===== src/rtl/header_pkg.sv =====
// ---------------------------------------------------------------------------
// header_pkg
// Shared definitions for the header emission path: the source index map
// (index order is emission order), the scheduler FSM state type, and the
// registered set_bit bus record presented to the packer.
// ---------------------------------------------------------------------------
package header_pkg;

    // Number of header sub-generators feeding the shared set_bit bus
    localparam int NUM_SRC = 5;

    // Source indices, in the order they are granted the bus
    localparam int SRC_FRAME_HEADER     = 0;
    localparam int SRC_MATRIX           = 1;
    localparam int SRC_PICTURE_HEADER   = 2;
    localparam int SRC_SLICE_SIZE_TABLE = 3;
    localparam int SRC_SLICE_HEADER     = 4;

    // Width of the set_bit value and size fields
    localparam int SB_W = 64;

    // Scheduler states
    typedef enum logic [2:0] {
        ST_IDLE,
        ST_LAUNCH,
        ST_RUN,
        ST_NEXT,
        ST_FINISH
    } sched_state_t;

    // One beat of the set_bit bus
    typedef struct packed {
        logic            enable;
        logic [SB_W-1:0] val;
        logic [SB_W-1:0] size_of_bit;
        logic            flush;
    } sb_bus_t;

endpackage


===== src/rtl/header_bit_counter.sv =====
// ---------------------------------------------------------------------------
// header_bit_counter
// Running bit position of the header stream plus per-source start offsets.
//
// Ports:
//   clock, reset   : system clock, synchronous active-high reset
//   clear          : zero the bit counter (start of a pass); offsets kept
//   add_en         : accepted set_bit enable this cycle
//   add_bits       : low 7 bits of the accepted size (0..64)
//   flush_en       : accepted byte-align request this cycle
//   capture_en     : latch current byte position for capture_idx
//   capture_idx    : source whose starting offset is being recorded
//   bit_cnt        : current bit position
//   offset_byte    : per-source byte offset where its output began
// ---------------------------------------------------------------------------
module header_bit_counter
#(
    parameter int NUM_SRC = 5,
    parameter int CNT_W   = 32,
    parameter int IDX_W   = 3
)
(
    input  logic                           clock,
    input  logic                           reset,
    input  logic                           clear,
    input  logic                           add_en,
    input  logic [6:0]                     add_bits,
    input  logic                           flush_en,
    input  logic                           capture_en,
    input  logic [IDX_W-1:0]               capture_idx,
    output logic [CNT_W-1:0]               bit_cnt,
    output logic [NUM_SRC-1:0][CNT_W-1:0]  offset_byte
);

    import header_pkg::*;

    logic [CNT_W-1:0]              cnt_q;
    logic [CNT_W-1:0]              cnt_sum;
    logic [CNT_W-1:0]              cnt_d;
    logic [NUM_SRC-1:0][CNT_W-1:0] offset_q;

    // Next bit position: the accepted size is added first and the flush
    // rounds the post-add value up to a byte boundary, so a beat carrying
    // both lands on the byte after its last bit. Arithmetic wraps at
    // 2^CNT_W. A new pass clears the counter regardless of bus activity.
    always_comb begin
        cnt_sum = cnt_q;
        if (add_en) begin
            cnt_sum = cnt_q + CNT_W'(add_bits);
        end
        cnt_d = cnt_sum;
        if (flush_en) begin
            cnt_d = (cnt_sum + CNT_W'(7)) & ~CNT_W'(7);
        end
        if (clear) begin
            cnt_d = '0;
        end
    end

    // Counter and offset registers. Offsets survive the start of a pass so
    // a skipped source keeps the value from the last pass it ran in; only
    // reset zeroes them.
    always_ff @(posedge clock) begin
        if (reset) begin
            cnt_q    <= '0;
            offset_q <= '0;
        end else begin
            cnt_q <= cnt_d;
            if (capture_en) begin
                offset_q[capture_idx] <= cnt_q >> 3;
            end
        end
    end

    assign bit_cnt     = cnt_q;
    assign offset_byte = offset_q;

endmodule


===== src/rtl/header_emit_scheduler.sv =====
// ---------------------------------------------------------------------------
// header_emit_scheduler
// Grants the shared set_bit bus to the header sub-generators one at a time
// in index order, with a start/done handshake, and registers the muxed bus.
// The source at REPEAT_SRC is re-run slice_num times per pass. The running
// bit position and each source's starting byte offset are tracked for
// downstream back-patching.
//
// Ports:
//   clock, reset      : system clock, synchronous active-high reset
//   start             : pulse, begins a pass (ignored unless idle)
//   src_mask          : participating sources, sampled at start
//   slice_num         : repeat count for REPEAT_SRC, sampled at start
//   src_start         : one-hot launch pulse to the granted source
//   src_enable/val/size_of_bit/flush : per-source set_bit signals
//   src_done          : per-source completion pulse
//   sb_*              : registered set_bit bus towards the packer
//   src_offset_byte   : per-source starting byte offset
//   total_bit         : bits emitted this pass
//   busy, done, error : pass status; error is sticky until next start
// ---------------------------------------------------------------------------
module header_emit_scheduler
#(
    parameter int NUM_SRC        = 5,
    parameter int REPEAT_SRC     = 4,
    parameter int TIMEOUT_CYCLES = 4096,
    parameter int CNT_W          = 32
)
(
    input  logic                          clock,
    input  logic                          reset,
    input  logic                          start,
    input  logic [NUM_SRC-1:0]            src_mask,
    input  logic [15:0]                   slice_num,
    output logic [NUM_SRC-1:0]            src_start,
    input  logic [NUM_SRC-1:0]            src_enable,
    input  logic [NUM_SRC-1:0][63:0]      src_val,
    input  logic [NUM_SRC-1:0][63:0]      src_size_of_bit,
    input  logic [NUM_SRC-1:0]            src_flush,
    input  logic [NUM_SRC-1:0]            src_done,
    output logic                          sb_enable,
    output logic [63:0]                   sb_val,
    output logic [63:0]                   sb_size_of_bit,
    output logic                          sb_flush,
    output logic [NUM_SRC-1:0][CNT_W-1:0] src_offset_byte,
    output logic [CNT_W-1:0]              total_bit,
    output logic                          busy,
    output logic                          done,
    output logic                          error
);

    import header_pkg::*;

    localparam int IDX_W = (NUM_SRC > 1) ? $clog2(NUM_SRC) : 1;
    localparam int TMO_W = (TIMEOUT_CYCLES > 1) ? $clog2(TIMEOUT_CYCLES) : 1;
    localparam logic [TMO_W-1:0] TMO_LAST = TMO_W'(TIMEOUT_CYCLES - 1);

    sched_state_t       state_q, state_d;
    logic [IDX_W-1:0]   idx_q, idx_d;
    logic [NUM_SRC-1:0] mask_q, mask_d;
    logic [15:0]        rep_q, rep_d;
    logic [TMO_W-1:0]   tmo_q, tmo_d;
    logic               error_q, error_d;

    logic [NUM_SRC-1:0] eff_mask;
    logic [NUM_SRC-1:0] grant_vec;
    logic               granted;
    logic               cnt_clear;
    logic               capture_en;
    logic               add_en;
    logic               flush_en;
    sb_bus_t            sb_q, sb_d;
    logic [CNT_W-1:0]   bit_cnt;
    int                 nxt;

    // Lowest masked index strictly above 'after'; -1 when none remains.
    // Scanning downwards lets the lowest qualifying index win.
    function automatic int next_masked(input logic [NUM_SRC-1:0] mask,
                                       input int after);
        int r;
        r = -1;
        for (int i = NUM_SRC - 1; i >= 0; i--) begin
            if (i > after && mask[i]) begin
                r = i;
            end
        end
        return r;
    endfunction

    // The repeating source is dropped from the pass entirely when it has
    // zero repeats, which keeps its previous offset untouched.
    always_comb begin
        eff_mask = src_mask;
        if (slice_num == 16'd0) begin
            eff_mask[REPEAT_SRC] = 1'b0;
        end
    end

    // The bus belongs to a source only while its RUN state is active; the
    // launch and inter-source cycles carry nothing.
    always_comb begin
        granted   = (state_q == ST_RUN);
        grant_vec = '0;
        if (granted) begin
            grant_vec[idx_q] = 1'b1;
        end
        add_en   = granted & src_enable[idx_q];
        flush_en = granted & src_flush[idx_q];
    end

    // Bus mux: copy the granted source verbatim, otherwise drive an idle
    // beat. The register after this gives the one-cycle lag to sb_*.
    always_comb begin
        sb_d = '0;
        if (granted) begin
            sb_d.enable      = src_enable[idx_q];
            sb_d.val         = src_val[idx_q];
            sb_d.size_of_bit = src_size_of_bit[idx_q];
            sb_d.flush       = src_flush[idx_q];
        end
    end

    // FSM next-state and control. A src_done arriving with the final
    // enable still lets that enable through (the counter sees add_en this
    // same cycle) before moving to NEXT. A stalled source is force-advanced
    // after TIMEOUT_CYCLES RUN cycles and flagged, and the pass carries on.
    // The repeat counter is decremented on each launch of REPEAT_SRC so that
    // NEXT relaunches while repeats remain.
    always_comb begin
        state_d    = state_q;
        idx_d      = idx_q;
        mask_d     = mask_q;
        rep_d      = rep_q;
        tmo_d      = tmo_q;
        error_d    = error_q;
        cnt_clear  = 1'b0;
        capture_en = 1'b0;
        src_start  = '0;
        nxt        = -1;

        if (|(src_enable & ~grant_vec)) begin
            error_d = 1'b1;
        end

        unique case (state_q)
            ST_IDLE: begin
                if (start) begin
                    mask_d    = eff_mask;
                    rep_d     = slice_num;
                    error_d   = 1'b0;
                    cnt_clear = 1'b1;
                    nxt       = next_masked(eff_mask, -1);
                    if (nxt >= 0) begin
                        idx_d   = IDX_W'(nxt);
                        state_d = ST_LAUNCH;
                    end else begin
                        state_d = ST_FINISH;
                    end
                end
            end
            ST_LAUNCH: begin
                src_start[idx_q] = 1'b1;
                capture_en       = 1'b1;
                tmo_d            = '0;
                if (int'(idx_q) == REPEAT_SRC) begin
                    rep_d = rep_q - 16'd1;
                end
                state_d = ST_RUN;
            end
            ST_RUN: begin
                if (src_done[idx_q]) begin
                    state_d = ST_NEXT;
                end else if (tmo_q == TMO_LAST) begin
                    error_d = 1'b1;
                    state_d = ST_NEXT;
                end else begin
                    tmo_d = tmo_q + TMO_W'(1);
                end
            end
            ST_NEXT: begin
                if (int'(idx_q) == REPEAT_SRC && rep_q != 16'd0) begin
                    state_d = ST_LAUNCH;
                end else begin
                    nxt = next_masked(mask_q, int'(idx_q));
                    if (nxt >= 0) begin
                        idx_d   = IDX_W'(nxt);
                        state_d = ST_LAUNCH;
                    end else begin
                        state_d = ST_FINISH;
                    end
                end
            end
            ST_FINISH: begin
                state_d = ST_IDLE;
            end
            default: begin
                state_d = ST_IDLE;
            end
        endcase
    end

    // State register; reset aborts any pass without a done pulse.
    always_ff @(posedge clock) begin
        if (reset) begin
            state_q <= ST_IDLE;
        end else begin
            state_q <= state_d;
        end
    end

    // Pass context, timeout counter, sticky error and the registered bus.
    always_ff @(posedge clock) begin
        if (reset) begin
            idx_q   <= '0;
            mask_q  <= '0;
            rep_q   <= '0;
            tmo_q   <= '0;
            error_q <= 1'b0;
            sb_q    <= '0;
        end else begin
            idx_q   <= idx_d;
            mask_q  <= mask_d;
            rep_q   <= rep_d;
            tmo_q   <= tmo_d;
            error_q <= error_d;
            sb_q    <= sb_d;
        end
    end

    header_bit_counter #(
        .NUM_SRC (NUM_SRC),
        .CNT_W   (CNT_W),
        .IDX_W   (IDX_W)
    ) u_bit_counter (
        .clock       (clock),
        .reset       (reset),
        .clear       (cnt_clear),
        .add_en      (add_en),
        .add_bits    (src_size_of_bit[idx_q][6:0]),
        .flush_en    (flush_en),
        .capture_en  (capture_en),
        .capture_idx (idx_q),
        .bit_cnt     (bit_cnt),
        .offset_byte (src_offset_byte)
    );

    assign sb_enable      = sb_q.enable;
    assign sb_val         = sb_q.val;
    assign sb_size_of_bit = sb_q.size_of_bit;
    assign sb_flush       = sb_q.flush;
    assign total_bit      = bit_cnt;
    assign busy           = (state_q == ST_LAUNCH) || (state_q == ST_RUN) ||
                            (state_q == ST_NEXT);
    assign done           = (state_q == ST_FINISH);
    assign error          = error_q;

endmodule


===== config.mk =====
export PLATFORM = asap7
export DESIGN_NAME = header_emit_scheduler
export DESIGN_NICKNAME = d
export VERILOG_FILES = /design/src/rtl/header_pkg.sv /design/src/rtl/header_bit_counter.sv /design/src/rtl/header_emit_scheduler.sv
export SDC_FILE = /design/constraint.sdc
export NUM_CORES = 1
export LEC_CHECK = 0
export BUFFER_PORTS_ARGS = -buffer_cell BUFx4_ASAP7_75t_R
export CAP_MARGIN = 20
export CORE_AREA = 1 1 33.4 33.6
export CORNER = WC
export DETAILED_ROUTE_END_ITERATION = 6
export DIE_AREA = 0 0 34.4 34.6
export GPL_TIMING_DRIVEN = 0
export SYNTH_ARGS = -nofsm -noshare
export SYNTH_HDL_FRONTEND = slang
export SYNTH_HIERARCHICAL = 1
export SYNTH_MINIMUM_KEEP_SIZE = 0
export SYNTH_SLANG_ARGS = --single-unit

===== constraint.sdc =====
# times in ps, capacitances in fF
create_clock -name clock -period 1935 [get_ports clock]
set_input_delay 483.75 -clock clock [delete_from_list [all_inputs] [get_ports clock]]
set_output_delay 483.75 -clock clock [all_outputs]
set_load 1 [all_outputs]

==> results.yml <==
critical_path:
  max_stage_delay_ps: 88
  crit_chain: "BUFx4 -> AND2x2 -> AO21x1 -> AO22x1 -> AO21x1 -> AND2x2 -> FAx1 -> XNOR2x2 -> AND2x2 -> XNOR2x2 -> OA21x2 -> AND5x1 -> AND4x1 -> AND5x2 -> AND5x1 -> AND5x1 -> OA21x2"
  crit_type: "in -> reg"
  cp_top_family: "simple AND/OR/NAND/NOR gates"
  startpoint_type: "input port"
  crit_slowest_cell: "AND5x1"
  cp.buffers_inverters: 1
  crit_arrival_ps: 1452
  crit_fanout: 7
  setup.worst_path.end_class: "flip-flop"
  worstPathRequired_ps: 2049
sta:
  max_freq_mhz: 747
  finalClockSkew_ps: 21.1
  maxSlewViolCount: 0
  finalHoldViolCount: 0
  tightest_slew_ps: 159
  relSlewSlack_pct: 50.3
  setup-tns-final_ps: 0
  rsz0062_at_grt: "no"
  fin_crit_sh_pct: 69.1
  period_needed_ps: 1338
  holdWs_ps: 95.7
  setup_viol: 0
synth:
  yosys.area_share.simple_pct: 21.6
  synth_comb_area_leader: "compound AO/OA/AOI/OAI gates"
  synth_fa_ha_area_share_pct: 0.106
  synth.cell_area_sq_um: 317
  yosys_warnings: 33
  avgSynthCellArea_sq_um: 0.119
  ys_seq_area_share_pct: 31.9
  synthFlopType: "DFFHQNx1"
  synth.distinct_cells: 55
  synthArstFlopShare_pct: 0
  synth_compound_area_share_pct: 29.7
  synthXorXnorAreaFrac_pct: 2.14
  ys_ff_latch: 346
  syn_inst: 2653
grt:
  grt_pass1_vias: 27200
  grt_max_degree: 25
  grt_overflow: 0
  grt_usage_pct: 15.9
  grt_pass1_wl_mm: 21.5
job:
  cap_violations: 0
cells_and_area:
  diodes: 0
  layout_common_cells: "993 x BUFx4, 373 x BUFx2, 357 x INVx1"
  mostFrequentLayoutCell: "BUFx4"
  fillers: 5526
  area.growth.synth_to_final_pct: 38.4
  final_net_count: 4365
  layout-drive-gt1-share_pct: 58.7
clocking:
  cts-htree-levels: 1
  numClockSinks: 346
  postCtsSetupBuffers: 0
  cts_root_buf: "BUFx8"
  cts_tree: "built"
  clk_latency_ps: 145
  post_cts_resized: 0
  cts_hold_repair.buffers: 0
  cts_buffers: 23
  clkTransAtPathRegs_ps: 30
  clock_path_buffers: 3
route:
  vias: 30800
  dr.pass1.iters: 5
  antenna_left: 0
  drt-initial-drc-count: 719
  drcViolationCount: 0
  wl_per_cell_um: 4.15
  routed_via_density: 7.69
  routed_wl_mm: 16.6
power_and_ir_drop:
  ir_worst_vdd_uv: 1060
  p_per_area_nw_per_um2: 1220
  clockPowerShare_pct: 27.4
  p_sw_mw: 0.162
  comb_power_share_pct: 37.6
  leakage_nw: 6760
  swShare_pct: 30.3
  p_int_mw: 0.367
  seqPwrFrac_pct: 35.0
floorplan:
  placement_rows: 120
  initial_utilization_pct: 30.2
  die_w_um: 34.4
  io_pins: 1009
  die_area_sq_um: 1190
  core_area_sq_um: 1050
  die_h_um: 34.6
placement:
  dp_hpwl_mm: 14.3
  place_congestion: 0.682
  port_buffers: 993
outcome:
  status: "finished clean"
hold_path:
  hold_path.class: "reg -> reg"
path summary, 6_finish.rpt:
check	start	endpoint	slack [ps]	cells past startpoint
setup / recovery	src_size_of_bit[0]	u_bit_counter/bit_cnt[27]	597	17
hold / removal	tmo_q[11]	tmo_q[11]	96	1
setup reg to reg	idx_q[1]	u_bit_counter/bit_cnt[27]	702	18
hold reg to reg	tmo_q[11]	tmo_q[11]	96	1
per-layer routing:
layer	wire length, um	GRT usage, %	vias to the layer above
M1	-	-	11100
M2	5460	30.5	16400
M3	6800	28.3	2578
M4	2570	10.9	689
M5	1770	9.93	6
M6	0	0	4
M7	0	0	-
flip-flops by register name, indices dropped and copies added, names as in the netlist:
name,cells
state_q,3
sb_val,64
rep_q,16
error,1
idx_q,3
u_bit_counter/bit_cnt,32
mask_q,4
sb_flush,1
tmo_q,12
u_bit_counter/offset_byte,145
sb_enable,1
sb_size_of_bit,64
kinds of logic after synthesis:
kind of cell | Yosys count
XOR/XNOR | 42
AO/OA/AOI/OAI | 758
other | 1
flip-flops | 346
AND/OR/NAND/NOR | 745
buffers and inverters | 759
adder cells (fa/ha/maj) | 2
final cells by class:
| cell class | count | area [sq um] | area share, % |
|---|---|---|---|
| tap | 301 | 8.78 | 2.00 |
| inverter | 368 | 16.4 | 3.73 |
| tie | 15 | 0.656 | 0.150 |
| sequential | 346 | 101 | 23.0 |
| clock buffer | 29 | 8.37 | 1.91 |
| clock inverter | 13 | 2.39 | 0.546 |
| buffer | 391 | 29.7 | 6.77 |
| multi-input combinational | 1547 | 170 | 38.7 |
| timing repair buffer | 993 | 101 | 23.1 |
power by group through the flow:
| stage | registers (mW) | logic [mW] | clock network, mW |
|---|---|---|---|
| 2_1_floorplan | 0.192 | 0.124 | 0 |
| 3_3_place_gp | 0.193 | 0.199 | 0 |
| 3_5_place_dp | 0.193 | 0.199 | 0 |
| 4_1_cts | 0.187 | 0.200 | 0.148 |
| 5_1_grt | 0.188 | 0.208 | 0.153 |
| 6_report | 0.187 | 0.202 | 0.147 |
cells in the mapped netlist, types with 9 or more instances:
cell	n	share of area, %
BUFx6f	9	0.41
NAND2x1	172	4.8
AO22x1	142	5.9
OR3x1	44	1.2
AO32x1	29	1.1
OA211x2	159	5.9
XNOR2x2	38	1.9
AO222x2	111	6.1
AND4x1	30	0.97
AO21x1	165	4.6
AND2x2	302	8.3
AOI21x1	26	0.96
OR2x2	26	0.72
NOR2x1	39	1.1
DFFHQNx1	346	32
AO221x1	9	0.41
OA21x2	64	2.1
OR4x1	37	1.2
BUFx2	371	8.5
INVx1	357	4.9
AND5x1	21	0.77
OA31x2	9	0.62
AND3x1	47	1.3
OAI21x1	18	0.66
metrics by stage:
stage	utilization (%)	instance area, sq um	worst slack, ps	power [mW]	instances
floorplan	-	317	578	0.316	2667
global placement	40.8	427	455	0.392	3961
detailed placement	40.8	427	453	0.392	3961
CTS	41.8	438	600	0.535	4003
global route	41.8	438	583	0.549	4003
finish	41.8	438	597	0.536	4003
No activity file was read; power rests on OpenSTA's default activity.
